--- config.mk ---
export PLATFORM = asap7
export DESIGN_NAME = mem_stage_lsu
export DESIGN_NICKNAME = d
export VERILOG_FILES = /design/src/rtl/mem_stage_lsu.sv
export SDC_FILE = /design/constraint.sdc
export NUM_CORES = 1
export LEC_CHECK = 0
export ABC_AREA = 1
export BUFFER_PORTS_ARGS = -buffer_cell BUFx2_ASAP7_75t_R
export CORE_AREA = 1 1 17.8 18
export CORNER = TC
export DETAILED_ROUTE_END_ITERATION = 12
export DIE_AREA = 0 0 18.8 19
export PLACE_DENSITY_LB_ADDON = 0.15
export SLEW_MARGIN = 0
export SYNTH_ARGS = -nofsm -noshare
export SYNTH_HDL_FRONTEND = slang
export SYNTH_SLANG_ARGS = --single-unit
--- constraint.sdc ---
# times in ps, capacitances in fF
create_clock -name clk -period 350 [get_ports clk]
set_input_delay 0 -clock clk [delete_from_list [all_inputs] [get_ports clk]]
set_output_delay 0 -clock clk [all_outputs]
set_load 1 [all_outputs]
--- src/rtl/mem_stage_lsu.sv ---
// rtl/mem_stage_lsu.sv - load/store unit between the pipeline memory stage and the cache request port
module mem_stage_lsu #(
    parameter int ADDR_W  = 10,
    parameter int TIMEOUT = 64
) (
    input  logic              clk,
    input  logic              rst,
    input  logic              req_valid,
    output logic              req_ready,
    input  logic              req_we,
    input  logic [1:0]        req_size,
    input  logic              req_unsigned,
    input  logic [31:0]       req_addr,
    input  logic [31:0]       req_wdata,
    output logic              resp_valid,
    output logic [31:0]       resp_rdata,
    output logic              resp_misaligned,
    output logic              resp_err,
    output logic              mem_read,
    output logic              mem_write,
    output logic [1:0]        storetype,
    output logic [ADDR_W-1:0] Address,
    output logic [31:0]       DataIn,
    input  logic              stall,
    input  logic [31:0]       DataOut,
    output logic [15:0]       stall_cnt
);

    localparam int TW = (TIMEOUT > 1) ? $clog2(TIMEOUT) : 1;

    typedef enum logic [1:0] {IDLE, ACCESS, RESP} state_t;

    state_t        state;
    logic          we_q;
    logic          uns_q;
    logic [1:0]    lane_q;
    logic [TW-1:0] to_cnt;
    logic          misaligned;
    logic [7:0]    byte_v;
    logic [15:0]   half_v;
    logic [31:0]   fmt;
    logic          unused_addr_bits;

    assign unused_addr_bits = ^req_addr[31:ADDR_W];

    always_comb begin
        misaligned = 1'b0;
        case (req_size)
            2'b01:   misaligned = req_addr[0];
            2'b10:   misaligned = |req_addr[1:0];
            2'b11:   misaligned = 1'b1;
            default: misaligned = 1'b0;
        endcase
    end

    // Lane extraction uses the latched byte offset; the cache returns the aligned word.
    always_comb begin
        byte_v = DataOut[{lane_q, 3'b000} +: 8];
        half_v = lane_q[1] ? DataOut[31:16] : DataOut[15:0];
        case (storetype)
            2'b00:   fmt = {{24{byte_v[7] & ~uns_q}}, byte_v};
            2'b01:   fmt = {{16{half_v[15] & ~uns_q}}, half_v};
            default: fmt = DataOut;
        endcase
    end

    always_ff @(posedge clk or negedge rst) begin
        if (!rst) begin
            state           <= IDLE;
            req_ready       <= 1'b1;
            resp_valid      <= 1'b0;
            resp_rdata      <= '0;
            resp_misaligned <= 1'b0;
            resp_err        <= 1'b0;
            mem_read        <= 1'b0;
            mem_write       <= 1'b0;
            storetype       <= '0;
            Address         <= '0;
            DataIn          <= '0;
            stall_cnt       <= '0;
            we_q            <= 1'b0;
            uns_q           <= 1'b0;
            lane_q          <= '0;
            to_cnt          <= '0;
        end else begin
            resp_valid      <= 1'b0;
            resp_rdata      <= '0;
            resp_misaligned <= 1'b0;
            resp_err        <= 1'b0;
            case (state)
                IDLE: begin
                    if (req_valid) begin
                        we_q      <= req_we;
                        uns_q     <= req_unsigned;
                        lane_q    <= req_addr[1:0];
                        storetype <= req_size;
                        Address   <= req_addr[ADDR_W-1:0];
                        DataIn    <= req_wdata;
                        req_ready <= 1'b0;
                        if (misaligned) begin
                            state           <= RESP;
                            resp_valid      <= 1'b1;
                            resp_misaligned <= 1'b1;
                        end else begin
                            state     <= ACCESS;
                            mem_read  <= ~req_we;
                            mem_write <= req_we;
                            to_cnt    <= '0;
                        end
                    end
                end
                ACCESS: begin
                    if (!stall) begin
                        state      <= RESP;
                        mem_read   <= 1'b0;
                        mem_write  <= 1'b0;
                        resp_valid <= 1'b1;
                        resp_rdata <= we_q ? 32'd0 : fmt;
                    end else begin
                        if (stall_cnt != 16'hFFFF)
                            stall_cnt <= stall_cnt + 16'd1;
                        // Abort on the TIMEOUT-th consecutive stalled edge.
                        if (to_cnt == TW'(TIMEOUT - 1)) begin
                            state      <= RESP;
                            mem_read   <= 1'b0;
                            mem_write  <= 1'b0;
                            resp_valid <= 1'b1;
                            resp_err   <= 1'b1;
                        end else begin
                            to_cnt <= to_cnt + TW'(1);
                        end
                    end
                end
                RESP: begin
                    state     <= IDLE;
                    req_ready <= 1'b1;
                end
                default: begin
                    state     <= IDLE;
                    req_ready <= 1'b1;
                end
            endcase
        end
    end

endmodule

--- asap7_excerpts/config.mk ---
# Excerpt of asap7/config.mk
# The design's config.mk overrides what is set with ?=.
export DONT_USE_CELLS          = *x1p*_ASAP7* *xp*_ASAP7*
export DONT_USE_CELLS          += SDF* ICG*
export IO_PLACER_H             ?= M4
export IO_PLACER_V             ?= M5
export MIN_ROUTING_LAYER       ?= M2
export MIN_CLK_ROUTING_LAYER   ?= M4
export MAX_ROUTING_LAYER       ?= M7
--- asap7_excerpts/tech.lef ---
# Excerpt of asap7/lef/asap7_tech_1x_201209.lef
LAYER M2
  TYPE ROUTING ;
  DIRECTION HORIZONTAL ;
  WIDTH 0.018 ;
  PITCH 0.045 0.036 ;
END M2
LAYER M3
  TYPE ROUTING ;
  DIRECTION VERTICAL ;
  PITCH 0.036 ;
  WIDTH 0.018 ;
END M3
LAYER M4
  TYPE ROUTING ;
  DIRECTION HORIZONTAL ;
  PITCH 0.048 ;
  WIDTH 0.024 ;
END M4
LAYER M5
  TYPE ROUTING ;
  DIRECTION VERTICAL ;
  PITCH 0.048 ;
  WIDTH 0.024 ;
END M5
LAYER M6
  TYPE ROUTING ;
  DIRECTION HORIZONTAL ;
  PITCH 0.064 ;
  WIDTH 0.032 ;
END M6
LAYER M7
  TYPE ROUTING ;
  DIRECTION VERTICAL ;
  PITCH 0.064 ;
  WIDTH 0.032 ;
  TYPE ROUTING ;
  DIRECTION VERTICAL ;
END M7
# Excerpt of asap7/lef/asap7sc7p5t_28_R_1x_220121a.lef
SITE asap7sc7p5t
  CLASS CORE ;
  SIZE 0.054 BY 0.270 ;
END asap7sc7p5t
--- asap7_excerpts/setRC.tcl ---
# Excerpt of asap7/setRC.tcl
# Resistance in kohm and capacitance in fF, per um of wire. Final timing uses extracted values instead.
set_layer_rc -layer M2 -resistance 4.62311E-02 -capacitance 1.84542E-01
set_layer_rc -layer M3 -resistance 3.63251E-02 -capacitance 1.53955E-01
set_layer_rc -layer M4 -resistance 2.03083E-02 -capacitance 1.89434E-01
set_layer_rc -layer M5 -resistance 1.93005E-02 -capacitance 1.71593E-01
set_layer_rc -layer M6 -resistance 1.18619E-02 -capacitance 1.76146E-01
set_layer_rc -layer M7 -resistance 1.25311E-02 -capacitance 1.47030E-01
set_wire_rc -signal -resistance 3.23151E-02 -capacitance 1.73323E-01
set_wire_rc -clock -resistance 5.13971E-02 -capacitance 1.44549E-01
--- asap7_excerpts/cells.lib ---
/* An excerpt, not the whole library; the values are those that the flow read. It holds, for a
   selection of cell families, the type with the most instances after synthesis (run 1). It also
   covers part of the worst setup path after synthesis (run 1). Some of that path's arcs have their
   delay table, with only the index points near the path's slews and loads. Of an arc's conditions,
   only those that set its delay on the path are kept. Further tables are examples, with their first
   few index points only. Units and nominal conditions, the same in each file, are given once. Other
   cells, attributes and tables are omitted. */
/* asap7/lib/NLDM/asap7sc7p5t_AO_RVT_TT_nldm_211120.lib.gz */
library (asap7sc7p5t_AO_RVT_TT_nldm_211120) {
  delay_model : table_lookup;
  capacitive_load_unit (1,ff);
  leakage_power_unit : "1pW";
  time_unit : "1ps";
  voltage_unit : "1V";
  nom_temperature : 25;
  nom_voltage : 0.7;
  operating_conditions (PVT_0P7V_25C) {
    process : 1;
    temperature : 25;
    voltage : 0.7;
  }
  cell (AO21x1_ASAP7_75t_R) {
    area : 0.08748;
    leakage_power () {
      value : 121.333;
    }
    pin (Y) {
      direction : output;
      function : "(A1 * A2) + (B)";
    }
    pin (A1) {
      direction : input;
      capacitance : 0.556025;
    }
    pin (A2) {
      direction : input;
      capacitance : 0.57002;
    }
    pin (B) {
      direction : input;
      capacitance : 0.570737;
    }
  }
}
/* asap7/lib/NLDM/asap7sc7p5t_INVBUF_RVT_TT_nldm_220122.lib.gz */
library (asap7sc7p5t_INVBUF_RVT_TT_nldm_211120) {
  lu_table_template (delay_template_7x7_x1) {
    variable_1 : input_net_transition;
    variable_2 : total_output_net_capacitance;
  }
  cell (BUFx12f_ASAP7_75t_R) {
    area : 0.26244;
    pin (Y) {
      direction : output;
      function : "A";
      timing () {
        related_pin : "A";
        timing_sense : positive_unate;
        timing_type : combinational;
        cell_rise (delay_template_7x7_x1) {
          index_1 ("40, 80");
          index_2 ("11.52, 23.04");
          values ( \
            "27.7024, 32.2982", \
            "34.5034, 39.1339" \
          );
        }
      }
    }
    pin (A) {
      direction : input;
      capacitance : 2.34288;
    }
  }
  cell (INVx1_ASAP7_75t_R) {
    area : 0.04374;
    leakage_power () {
      value : 51.1588;
    }
    pin (Y) {
      direction : output;
      function : "!A";
    }
    pin (A) {
      direction : input;
      capacitance : 0.619928;
    }
  }
}
/* asap7/lib/NLDM/asap7sc7p5t_OA_RVT_TT_nldm_211120.lib.gz */
library (asap7sc7p5t_OA_RVT_TT_nldm_211120) {
  lu_table_template (delay_template_7x7_x1) {
    variable_1 : input_net_transition;
    variable_2 : total_output_net_capacitance;
  }
  cell (OAI21x1_ASAP7_75t_R) {
    area : 0.11664;
    pin (Y) {
      direction : output;
      function : "(!A1 * !A2) + (!B)";
      timing () {
        related_pin : "A2";
        timing_sense : negative_unate;
        timing_type : combinational;
        cell_rise (delay_template_7x7_x1) {
          index_1 ("10, 20");
          index_2 ("5.76, 11.52");
          values ( \
            "31.3675, 53.6559", \
            "34.0502, 56.3046" \
          );
        }
      }
      timing () {
        related_pin : "B";
        timing_sense : negative_unate;
        timing_type : combinational;
        when : "(!A1 * A2)";
        cell_rise (delay_template_7x7_x1) {
          index_1 ("5, 10, 20");
          index_2 ("0.72, 1.44, 2.88");
          values ( \
            "5.88369, 7.38164, 10.3578", \
            "7.60253, 9.22537, 12.1412", \
            "10.0604, 12.2765, 15.8883" \
          );
        }
      }
    }
    pin (A1) {
      direction : input;
      capacitance : 1.1124;
    }
    pin (A2) {
      direction : input;
      capacitance : 0.952497;
    }
    pin (B) {
      direction : input;
      capacitance : 1.25069;
    }
  }
}
/* asap7/lib/NLDM/asap7sc7p5t_SEQ_RVT_TT_nldm_220123.lib */
library (asap7sc7p5t_SEQ_RVT_TT_nldm_220123) {
  lu_table_template (delay_template_7x7) {
    variable_1 : input_net_transition;
    variable_2 : total_output_net_capacitance;
  }
  power_lut_template (passive_power_template_7x1) {
    variable_1 : input_transition_time;
  }
  cell (DFFASRHQNx1_ASAP7_75t_R) {
    area : 0.37908;
    leakage_power () {
      value : 288.555;
    }
    pin (QN) {
      direction : output;
      function : "IQN";
      timing () {
        related_pin : "CLK";
        timing_sense : non_unate;
        timing_type : rising_edge;
        cell_fall (delay_template_7x7) {
          index_1 ("5, 10");
          index_2 ("1.44, 2.88, 5.76");
          values ( \
            "58.133, 67.2161, 80.6453", \
            "59.8579, 68.9454, 82.3745" \
          );
        }
      }
    }
    pin (CLK) {
      direction : input;
      capacitance : 0.462899;
      internal_power () {
        when : "(!D * !RESETN * !SETN * !QN)";
        rise_power (passive_power_template_7x1) {
          index_1 ("5, 10, 20");
          values ( \
            "0.267014, 0.264108, 0.259228" \
          );
        }
      }
    }
    pin (D) {
      direction : input;
      capacitance : 0.561679;
    }
    pin (RESETN) {
      direction : input;
      capacitance : 0.73979;
    }
    pin (SETN) {
      direction : input;
      capacitance : 1.07945;
    }
    ff (IQN,IQNN) {
      clear : "!SETN";
      clocked_on : "CLK";
      next_state : "!D";
      preset : "!RESETN";
    }
  }
}
/* asap7/lib/NLDM/asap7sc7p5t_SIMPLE_RVT_TT_nldm_211120.lib.gz */
library (asap7sc7p5t_SIMPLE_RVT_TT_nldm_211120) {
  lu_table_template (delay_template_7x7_x1) {
    variable_1 : input_net_transition;
    variable_2 : total_output_net_capacitance;
  }
  cell (NAND2x1_ASAP7_75t_R) {
    area : 0.08748;
    leakage_power () {
      value : 91.2355;
    }
    pin (Y) {
      direction : output;
      function : "(!A) + (!B)";
    }
    pin (A) {
      direction : input;
      capacitance : 0.990183;
    }
    pin (B) {
      direction : input;
      capacitance : 0.990331;
    }
  }
  cell (NAND2x2_ASAP7_75t_R) {
    area : 0.1458;
    pin (Y) {
      direction : output;
      function : "(!A) + (!B)";
      timing () {
        related_pin : "B";
        timing_sense : negative_unate;
        timing_type : combinational;
        cell_fall (delay_template_7x7_x1) {
          index_1 ("10, 20, 40, 80");
          index_2 ("1.44, 2.88, 5.76");
          values ( \
            "8.28015, 10.4692, 14.6821", \
            "10.3667, 13.2746, 17.8812", \
            "13.0418, 17.0663, 23.338", \
            "16.1875, 21.5632, 30.1308" \
          );
        }
      }
    }
    pin (A) {
      direction : input;
      capacitance : 1.92205;
    }
    pin (B) {
      direction : input;
      capacitance : 2.03952;
    }
  }
  cell (NOR2x1_ASAP7_75t_R) {
    area : 0.08748;
    leakage_power () {
      value : 82.0628;
    }
    pin (Y) {
      direction : output;
      function : "(!A * !B)";
    }
    pin (A) {
      direction : input;
      capacitance : 1.00136;
    }
    pin (B) {
      direction : input;
      capacitance : 1.01718;
    }
  }
  cell (NOR2x2_ASAP7_75t_R) {
    area : 0.1458;
    pin (Y) {
      direction : output;
      function : "(!A * !B)";
      timing () {
        related_pin : "A";
        timing_sense : negative_unate;
        timing_type : combinational;
        cell_rise (delay_template_7x7_x1) {
          index_1 ("10, 20, 40");
          index_2 ("5.76, 11.52");
          values ( \
            "19.5567, 30.8409", \
            "22.3175, 33.6461", \
            "27.1956, 38.9716" \
          );
        }
      }
      timing () {
        related_pin : "B";
        timing_sense : negative_unate;
        timing_type : combinational;
        cell_rise (delay_template_7x7_x1) {
          index_1 ("40, 80");
          index_2 ("2.88, 5.76");
          values ( \
            "20.4957, 27.949", \
            "26.5314, 36.6688" \
          );
        }
      }
    }
    pin (A) {
      direction : input;
      capacitance : 1.93079;
    }
    pin (B) {
      direction : input;
      capacitance : 2.05083;
    }
  }
}
Word level (Yosys, flattened, before mapping) --
Index checks and enable logic that the tools add are counted.
Word-level totals: memory bits (read-only) 0, memories 0, memory bits (writable) 0, input bits 104, bits in latches 0, output and inout port bits 98, logic and storage cells 80, flip-flop bits (word level) 110
Operators by class: shift operators 1, mux-type cells 34, reduce and logical (&&, ||, !) cells 10, div/mod/pow operators 0, $mul 0, bitwise operators 5, magnitude comparators 0, eq/ne operators 12, $add $sub $neg 2
Operators with widths (count):
- $mux 32 | 3
- $pmux 32 s2 | 1
- $shiftx 32x6->8 | 1
- $mux 6 | 4
- $add 16x1->16 const B | 1
- $mux 16 | 1
- $ne 16x16->1 const B | 1
- $mux 1 | 14
- $pmux 6 s2 | 1
- $mux 2 | 4
- $ne 2x2->1 const B | 4
- $pmux 1 s2 | 4
- $add 6x1->6 const B | 1
- $eq 2x1->1 const B | 3
- $eq 6x6->1 const B | 1
- $reduce_and 2->1 | 3
- $reduce_and 5->1 | 1
- $eq 2x2->1 const B | 2
- $logic_not 2->1 | 2
- $pmux 2 s2 | 1
- $reduce_and 4->1 | 1
- $ne 3x3->1 const B | 1
- $not 1->1 | 3
- $pmux 1 s3 | 1
- 4 further kinds | 5

Longest topological paths before layout --
Gate-level depths: netlist (run 1).
depth after elaboration 6, depth in mapped cells 8, gate-level depth less buffers 8

Least setup slack after synthesis (run 1) --
OpenSTA, ideal clock, no wires.
path kind register to register, start register stall_cnt[0], end register stall_cnt[10], setup time 23.5 ps, path buffers 1, data required time 326.5 ps, arrival time 252.4 ps, path slack 74.2 ps, stages on the path, launching flop included 9, clock period less this slack 275.8 ps, cell sequence DFFASRHQNx1 > NOR2x2 > NAND2x2 > NOR2x2 > NAND2x2 > OAI21x1 > BUFx12f > NAND2x2 > OAI21x1
On the way: word-level cells in the longest chain between the ends 2, elaborated cells on any way between the ends 3, classes of those cells 1 x add/sub; 1 x eq/ne; 1 x reduce/logical
Ends and longest elaborated chain:
- from (decl) | line 26 | output logic [15:0] stall_cnt
- from (signal assigned) | line 121 | stall_cnt <= stall_cnt + 16'd1;
- branches (longest 2 deep; another with $add 16x1->16)
Parallel ways; which one is timed is not known. A chain may end at the register's enable or synchronous reset.

Worst setup path after layout (run 1) --
start register stall_cnt[0], end register stall_cnt[7]
Same word-level chain as after synthesis.

Cells and area after synthesis (run 1), for the excerpt's cell types --
Instances and area:
- INVx1 | count 126, area of all instances 5.511 µm²
- DFFASRHQNx1 | count 108, area of all instances 40.941 µm²
- AO21x1 | count 77, area of all instances 6.736 µm²
- NOR2x1 | count 74, area of all instances 6.474 µm²
- NAND2x1 | count 50, area of all instances 4.374 µm²
- OAI21x1 | count 19, area of all instances 2.216 µm²
- NAND2x2 | count 8, area of all instances 1.166 µm²
- NOR2x2 | count 4, area of all instances 0.583 µm²
- BUFx12f | count 1, area of all instances 0.262 µm²
- other types (19) | count 145, area of all instances 15.280 µm²
- total | count 612, area of all instances 83.543 µm²

Worst setup path after synthesis (run 1), arc by arc --
OpenSTA, ideal clock, no wires.
Launch: path kind register to register, clock arrival at the launching flip-flop 0.0 ps
Arcs:
- DFFASRHQNx1 | arc CLK -> QN, edge in and out rise -> fall, input slew 0.0 ps, fanout 4, output load 4.46 fF, arc delay 72.9 ps, arrival at the output 72.9 ps
- NOR2x2 | arc B -> Y, edge in and out fall -> rise, input slew 48.2 ps, fanout 3, output load 3.43 fF, arc delay 23.3 ps, arrival at the output 96.1 ps
- NAND2x2 | arc B -> Y, edge in and out rise -> fall, input slew 29.0 ps, fanout 3, output load 3.55 fF, arc delay 16.2 ps, arrival at the output 112.4 ps
- NOR2x2 | arc A -> Y, edge in and out fall -> rise, input slew 19.2 ps, fanout 9, output load 9.58 fF, arc delay 29.6 ps, arrival at the output 142.0 ps
- NAND2x2 | arc B -> Y, edge in and out rise -> fall, input slew 46.5 ps, fanout 3, output load 2.16 fF, arc delay 15.7 ps, arrival at the output 157.7 ps
- OAI21x1 | arc A2 -> Y, edge in and out fall -> rise, input slew 18.4 ps, fanout 7, output load 8.15 fF, arc delay 42.9 ps, arrival at the output 200.5 ps
- BUFx12f | arc A -> Y, edge in and out rise -> rise, input slew 76.8 ps, fanout 10, output load 13.90 fF, arc delay 34.9 ps, arrival at the output 235.5 ps
- NAND2x2 | arc B -> Y, edge in and out rise -> fall, input slew 17.8 ps, fanout 1, output load 1.25 fF, arc delay 9.5 ps, arrival at the output 245.0 ps
- OAI21x1 | arc B -> Y, edge in and out fall -> rise, input slew 10.6 ps, fanout 1, output load 0.56 fF, arc delay 7.4 ps, arrival at the output 252.4 ps
At the end point: arrival time 252.4 ps, data required time 326.5 ps, path slack 74.2 ps

==> flow_summary.toml, run 1 <==
[timing]
drv_slew = 0
worstMarginPinSlew_ps = 186
finalWorstPathRequiredPeriod_ps = 306
fin_tns_setup_ps = 0
relSlewSlack_pct = 42.0
finalSetupViolCount = 0
fmax_mhz = 3260
finalHoldViolations = 0
rsz0062_at_grt = "no"
skew_ps = 6.51
post-route-period-util_pct = 87.5

[floorplan]
fp.dieW_um = 18.8
die_area_um2 = 357
core_area_um2 = 280
die_y_um = 19
rows = 62
initial_core_util_pct = 29.8
ios = 202

[logic_synthesis]
netlist_area_um2 = 83.5
postSynthAreaPerCell_um2 = 0.137
synth.distinct_cells = 28
netlist_instances = 612
yosysSeqAreaShare_pct = 49.0
ys_seq_elements = 108
yosysWarnings = 1

[route]
drc = 0
drt_first_pass_iters = 3
viasPerCell = 5.43
wl_mm = 2.02
drt_iter0_markers = 146
wl_per_cell_um = 1.52
vias = 7226
ant_nets = 0

[critical_path]
path_cells = "NOR2x2, NAND2x2, NOR2x2, NAND2x2, OAI21x1, BUFx6f, NOR2x1, NOR2x1"
path_max_fanout = 11
r2r_cells = 8
max_stage_delay_ps = 85
critPathCaptureType = "flop"
path_class = "flop to flop"
start_kind = "flop"
cp-startpoint = "stall_cnt[0]"
cp_slowest_cell = "DFFASRHQNx1"
cp.arrival_ps = 358
r2r-start = "stall_cnt[0]"
cp.required_ps = 402

[clock_tree]
cts_root_buffer = "BUFx4"
cts_tree = "built"
clock_path_buffers = 2
h-tree-depth = 3
cts_inserted_buffers = 9
cts_sinks = 108
clk_pin_slew_ps = 34
clkLatencyLatePin_ps = 70

[min_path]
hold_start = "req_addr[1]"
hp-class = "input pin to flop"
min_path_cells = 5

[power]
p_leak_nw = 93.0
vdd_drop_max_uv = 2790
powerDensity_nw_per_um2 = 9370

[cells_and_area]
layout.nets = 1306
final_cell_area_um2 = 128
diodes = 0
fill_cells = 1564
layout_common_cells = "BUFx2 (490), INVx1 (125), DFFASRHQNx1 (108), TIEHIx1 (108), AO21x1 (77)"
drive_gt1_share_pct = 47.4
area_growth_pct = 53.6
mostFrequentLayoutCell = "BUFx2"

[grt]
grt_usage_pct = 6.81
grt_overflow = 0
grt_pass1_wl_mm = 3.14
grt_start_max_net_pins = 94
grt_pass1_vias = 6662

[placed_design]
dp_hpwl_mm = 1.40
io_buffers = 179
place_congestion = 0.541
placed_area_um2 = 104

[flow_run]
maxCapViolations = 0

[status]
status = "finished clean"
-- stage by stage --
| step | worst slack, ps | power, mW | hold WS (ps) | utilization, % | std cells |
|---|---|---|---|---|---|
| after floorplan | 74.2 | 0.777 | -26.7 | - | 719 |
| after global placement | 51.7 | 0.905 | 24.7 | 37.0 | 1003 |
| after detailed placement | 48.8 | 0.905 | 24.9 | 37.0 | 1003 |
| after global routing | 31.8 | 1.26 | 0.00402 | 45.8 | 1331 |
| after CTS | 43.9 | 1.19 | -43.7 | 43.1 | 1226 |
| final | 43.7 | 1.20 | 2.47 | 45.8 | 1331 |
-- worst max-delay path, delay by kind of cell (launching register included) --
family                 cells  cell delay [ps]
AOI/OAI and AO/OA          1               40
buffers and inverters      1               39
DFF                        1               85
and+or+nand+nor            6              119
-- state kept, by name (all words and copies together) (netlist names) --
register and flops:
DataIn 32, resp_rdata 32, stall_cnt 16, Address 10, to_cnt 6, state 2, storetype 2, mem_read 1
mem_write 1, req_ready 1, resp_err 1, resp_misaligned 1, resp_valid 1, uns_q 1, we_q 1
-- final timing paths --
check	end	slack, ps
worst max-delay path	stall_cnt[7]	44
worst min-delay path	Address[1]	2
worst max register to register	stall_cnt[7]	44
worst min register to register	to_cnt[4]	55
max in group asynchronous	req_ready	287
min in group asynchronous	to_cnt[0]	8
-- final cells by class --
cell class | instances | area, µm² | area share [%]
inverters | 132 | 5.88 | 4.58
well taps | 124 | 3.62 | 2.82
tie cells | 108 | 4.72 | 3.68
clock buffers | 12 | 1.34 | 1.05
multi-input cells | 345 | 34.5 | 26.9
clock inverters | 4 | 0.394 | 0.307
flip-flops and latches | 108 | 40.9 | 31.9
repair buffers | 498 | 36.9 | 28.8
-- synth_stat cells (all sizes together) --
master,n,area (µm²)
DFFASRHQN,108,40.9
NAND3,5,0.802
XOR2,8,1.28
AND3,9,0.787
OR3,3,0.262
AND2,18,1.57
AOI211,1,0.175
AOI21,50,5.83
OAI21,19,2.22
INV,132,5.86
TIEHI,1,0.0437
NOR3,1,0.160
BUF,26,2.17
AOI22,4,0.583
AO21,77,6.74
OA21,10,1.02
OR2,1,0.0875
NOR2,78,7.06
AND4,1,0.102
XNOR2,1,0.160
NAND2,58,5.54
OA22,1,0.146
-- repair_timing --
action,CTS,global route
endpoints found under the hold margin,140,67
hold buffers,207,105
setup buffers,0,0
-- power by group --
group	total (mW)	switching [mW]	internal (mW)	leakage, nW
Clock	0.203	0.128	0.0753	2.11
Combinational	0.569	0.285	0.284	73.7
Sequential	0.431	0.0596	0.371	17.2
-- logic make-up (layout without fill, tap and decap cells) --
logic type      after synthesis  count (layout)  share of synthesized area (%)
compound gates              162             162                           20.0
other cells                   1             108                         0.0524
xor+xnor                      9               9                           1.73
simple gates                174             174                           19.6
flops                       108             108                           49.0
buf+inv                     158             646                           9.62
-- routing by layer --
layer / global-route usage, % / share of wire [%] / vias to the layer above / routed length, µm
M1: - / - / 2940 / -
M2: 15.0 / 37 / 3820 / 753
M3: 13.6 / 50 / 344 / 1000
M4: 1.81 / 6.9 / 122 / 140
M5: 3.08 / 6.1 / 0 / 124
M6: 0 / 0 / 0 / 0
M7: 0 / 0 / - / 0
(Power assumes the default switching activity.)
==> run 2: changes to the inputs <==
==> constraint.sdc (replaced) <==
# times in ps, capacitances in fF
create_clock -name clk -period 361 [get_ports clk]
set_input_delay 0 -clock clk [delete_from_list [all_inputs] [get_ports clk]]
set_output_delay 0 -clock clk [all_outputs]
set_load 1 [all_outputs]
==> flow_summary.toml, run 2 (synthesized netlist as in run 1, its figures left out) <==
[floorplan]
ios = 202
die_area_um2 = 357
fp.dieW_um = 18.8
initial_core_util_pct = 29.8
die_y_um = 19
core_area_um2 = 280
rows = 62

[critical_path]
max_stage_delay_ps = 85
path_class = "flop to flop"
r2r-end = "resp_rdata[19]"
rrSetupSlack_ps = 58
critical_path.top_delay_family = "compound AO/OA/AOI/OAI gates"
critPathCaptureType = "flop"
r2r-start = "Address[1]"
path_cells = "INVx1, OAI21x1, AO21x1, AOI21x1, OAI21x1, AOI21x1, BUFx2"
cp.required_ps = 415
cp.arrival_ps = 356
cp_num_buf_inv = 2
cp.depth = 7
critPathCapture = "resp_rdata[19]"
cp-startpoint = "Address[1]"
r2r_cells = 7
cp_slowest_cell = "DFFASRHQNx1"
path_max_fanout = 16
start_kind = "flop"

[timing]
fin_tns_setup_ps = 0
skew_ps = 6.47
relSlewSlack_pct = 36.9
finalHoldViolations = 0
finalWorstPathRequiredPeriod_ps = 303
fin_hold_ws_ps = 1.57
fmax_mhz = 3300
drv_slew = 0
post-route-period-util_pct = 83.8
worstMarginPinSlew_ps = 202
rsz0062_at_grt = "no"
finalSetupViolCount = 0

[route]
wl_mm = 2.04
drt_iter0_markers = 161
wl_per_cell_um = 1.54
vias = 7173
ant_nets = 0
drc = 0
viasPerCell = 5.42
drt_first_pass_iters = 3

[cells_and_area]
layout_common_cells = "BUFx2 (484), INVx1 (125), DFFASRHQNx1 (108), TIEHIx1 (108), AO21x1 (77)"
layout.nets = 1301
final_cell_area_um2 = 128
final_core_util_pct = 45.5
drive_gt1_share_pct = 47.1
mostFrequentLayoutCell = "BUFx2"
area_growth_pct = 52.6
largestRegisters = "DataIn (32), resp_rdata (32), stall_cnt (16)"
diodes = 0
final_cells = 1324
fill_cells = 1579

[clock_tree]
cts_sinks = 108
cts_tree = "built"
cts_resized = 0
clock_path_buffers = 2
clkLatencyLatePin_ps = 69
clk_pin_slew_ps = 30
h-tree-depth = 3
cts_inserted_buffers = 9
cts_root_buffer = "BUFx4"

[grt]
grt_overflow = 0
grt_pass1_vias = 6526
grt_start_max_net_pins = 94
grt_usage_pct = 6.80
grt_pass1_wl_mm = 3.12

[min_path]
hp-class = "input pin to flop"
min_path_cells = 5

[power]
powerDensity_nw_per_um2 = 8970
vdd_drop_max_uv = 2790
p_leak_nw = 91.7

[status]
status = "finished clean"

[placed_design]
dp_hpwl_mm = 1.39
place_congestion = 0.540
io_buffers = 179
placed_area_um2 = 104
placed_cells = 1004

[flow_run]
maxCapViolations = 0
==> run 2: cell type report <==
| class | instances | area, µm² | share of cell area (%) |
|---|---|---|---|
| Clock inverter | 4 | 0.321 | 0.252 |
| Tie cell | 108 | 4.72 | 3.70 |
| Multi-Input combinational cell | 345 | 34.5 | 27.1 |
| Clock buffer | 10 | 1.09 | 0.858 |
| Timing Repair Buffer | 493 | 36.4 | 28.6 |
| Sequential cell | 108 | 40.9 | 32.1 |
| Tap cell | 124 | 3.62 | 2.84 |
| Inverter | 132 | 5.88 | 4.61 |
==> run 2: through the flow <==
stage | power, mW | setup slack [ps]
detailed placement | 0.878 | 61.1
floorplan | 0.754 | 85.2
CTS | 1.13 | 59.0
global route | 1.20 | 44.4
global placement | 0.877 | 62.3
finish | 1.14 | 58.4
==> run 2: what timing repair did <==
item,4_1_cts,5_1_grt
endpoints found under the hold margin,126,66
hold buffers,204,102
setup buffers,0,0
==> run 2: per-layer routing <==
layer	part of all wire (%)	track usage [%]	vias to the layer above	wire, µm
M7	0	0	-	0
M5	6.0	2.89	0	123
M3	50	13.7	321	1020
M1	-	-	2928	-
M2	37	14.9	3804	757
M6	0	0	0	0
M4	6.8	1.87	120	139
==> run 2: worst min path at each step <==
stage | slack (ps) | end | startpoint
5_1_grt | 1 | Address[0] | req_addr[0]
3_3_place_gp | 25 | DataIn[16] | req_wdata[16]
3_5_place_dp | 25 | DataIn[16] | req_wdata[16]
4_1_cts | -43 | resp_rdata[20] | DataOut[20]
2_1_floorplan | -27 | req_ready | rst
6_report | 2 | resp_misaligned | req_size[1]
==> run 2: where the power goes <==
part	leakage, nW	switching [mW]	total (mW)	internal, mW
clock	1.67	0.117	0.176	0.0597
combinational	72.8	0.276	0.550	0.274
sequential	17.2	0.0574	0.417	0.360
total	91.7	0.450	1.14	0.694
==> run 2: worst reg2reg max path: stages (launching register included) <==
cell         delay (ps)
DFFASRHQNx1          85
INVx1                27
OAI21x1              14
AO21x1               25
AOI21x1              21
OAI21x1              61
AOI21x1              34
BUFx2                23
==> run 3: changes to the inputs <==
==> constraint.sdc (replaced) <==
# times in ps, capacitances in fF
create_clock -name clk -period 307 [get_ports clk]
set_input_delay 0 -clock clk [delete_from_list [all_inputs] [get_ports clk]]
set_output_delay 0 -clock clk [all_outputs]
set_load 1 [all_outputs]
==> flow_summary.toml, run 3 (synthesized netlist as in run 1, its figures left out) <==
[status]
status = "finished clean"

[cells_and_area]
area_growth_pct = 54.8
register_area_um2 = 40.9
multi_input_area_um2 = 34.5
diodes = 0
final_cells = 1344
mostFrequentLayoutCell = "BUFx2"
fill_cells = 1538
layout_common_cells = "BUFx2 (495), INVx1 (125), DFFASRHQNx1 (108), TIEHIx1 (108), AO21x1 (77)"
drive_gt1_share_pct = 48.0
largestRegisters = "DataIn (32), resp_rdata (32), stall_cnt (16)"
layout.nets = 1319
final_core_util_pct = 46.1

[route]
vias = 7296
drc = 0
dr_wl_m3_mm = 1.02
wl_per_cell_um = 1.55
wl_m4_um = 129
wl_mm = 2.08
ant_nets = 0
drt_first_pass_iters = 4
m2_length_um = 812
viasPerCell = 5.43
drt_iter0_markers = 129

[critical_path]
cp.required_ps = 361
r2r_cells = 7
max_stage_delay_ps = 76
rrSetupSlack_ps = 23
path_class = "flop to flop"
path_cells = "INVx1, NAND2x2, OR3x1, BUFx6f, BUFx3, AOI21x1, BUFx2"
cp.arrival_ps = 339
r2r-end = "resp_rdata[29]"
path_max_fanout = 21
r2r-start = "state[0]"
cp_slowest_cell = "DFFASRHQNx1"
start_kind = "flop"
critPathCaptureType = "flop"

[grt]
grt_overflow = 0
grt_start_max_net_pins = 40
grt_pass1_wl_mm = 3.20
grt_pass1_vias = 6613
grt_usage_pct = 6.95

[timing]
worstMarginPinSlew_ps = 176
skew_ps = 5.81
finalWorstPathRequiredPeriod_ps = 284
fin_tns_setup_ps = 0
finalHoldViolations = 0
finalSetupViolCount = 0
fmax_mhz = 3520
relSlewSlack_pct = 44.9
post-route-period-util_pct = 92.6
rsz0062_at_grt = "no"
fin_hold_ws_ps = 1.07
drv_slew = 0

[clock_tree]
h-tree-depth = 3
clkLatencyLatePin_ps = 69
cts_setup_buffers = 0
cts.hold.buffers_added = 209
cts_tree = "built"
cts_sinks = 108
cts_resized = 0
cts_root_buffer = "BUFx4"
clk_pin_slew_ps = 33
clock_path_buffers = 2
cts_inserted_buffers = 9

[min_path]
hold_end = "resp_misaligned"
min_path_cells = 5
hp-class = "input pin to flop"
hold_start = "req_size[1]"

[floorplan]
rows = 62
initial_core_util_pct = 29.8
core_area_um2 = 280
fp.dieW_um = 18.8
die_y_um = 19
die_area_um2 = 357
ios = 202

[placed_design]
placed_cells = 1013
place_congestion = 0.544
io_buffers = 179
dp_hpwl_mm = 1.45

[power]
powerDensity_nw_per_um2 = 10600
p_leak_nw = 94.7
vdd_drop_max_uv = 3410
total_power_mw = 1.37

[flow_run]
maxCapViolations = 0
-- run 3: how the worst max path moves through the flow --
stage,startpoint,endpoint,cells after the start
final,state[0],resp_rdata[29],7
after global routing,state[0],resp_rdata[26],7
after CTS,state[0],resp_rdata[26],7
after detailed placement,stall_cnt[12],stall_cnt[9],7
after global placement,stall_cnt[12],stall_cnt[8],7
after floorplan,stall_cnt[0],stall_cnt[10],8
-- run 3: cell type report --
class | instances | area share [%]
repair buffers | 511 | 29.4
clock inverters | 4 | 0.316
flip-flops and latches | 108 | 31.7
clock buffers | 12 | 0.958
well taps | 124 | 2.80
tie cells | 108 | 3.65
inverters | 132 | 4.54
multi-input cells | 345 | 26.7
-- run 3: per-layer routing --
| metal | vias to the layer above | track usage [%] | share of wire (%) |
|---|---|---|---|
| M1 | 2966 | - | - |
| M2 | 3892 | 15.8 | 39 |
| M3 | 313 | 13.5 | 49 |
| M4 | 125 | 2.07 | 6.2 |
| M5 | 0 | 2.80 | 6.0 |
| M6 | 0 | 0 | 0 |
| M7 | - | 0 | 0 |
-- run 3: critical path, delay by kind of cell, from the launching register on --
kind	cells	cell delay (ps)
flip-flops	1	76
AO/OA/AOI/OAI	1	16
AND/OR/NAND/NOR	2	60
buffers and inverters	4	113
-- run 3: stage by stage --
stage / setup WS, ps / instance area (µm²)
3_3_place_gp: 38.8 / 105
3_5_place_dp: 36.6 / 105
5_1_grt: 12.9 / 129
2_1_floorplan: 31.2 / 88.2
4_1_cts: 21.9 / 122
6_report: 22.7 / 129
-- run 3: report_power, final --
part | internal (mW) | total (mW) | switching (mW)
Combinational | 0.329 | 0.656 | 0.327
Sequential | 0.423 | 0.491 | 0.0682
Clock | 0.0788 | 0.226 | 0.147
Total | 0.831 | 1.37 | 0.543
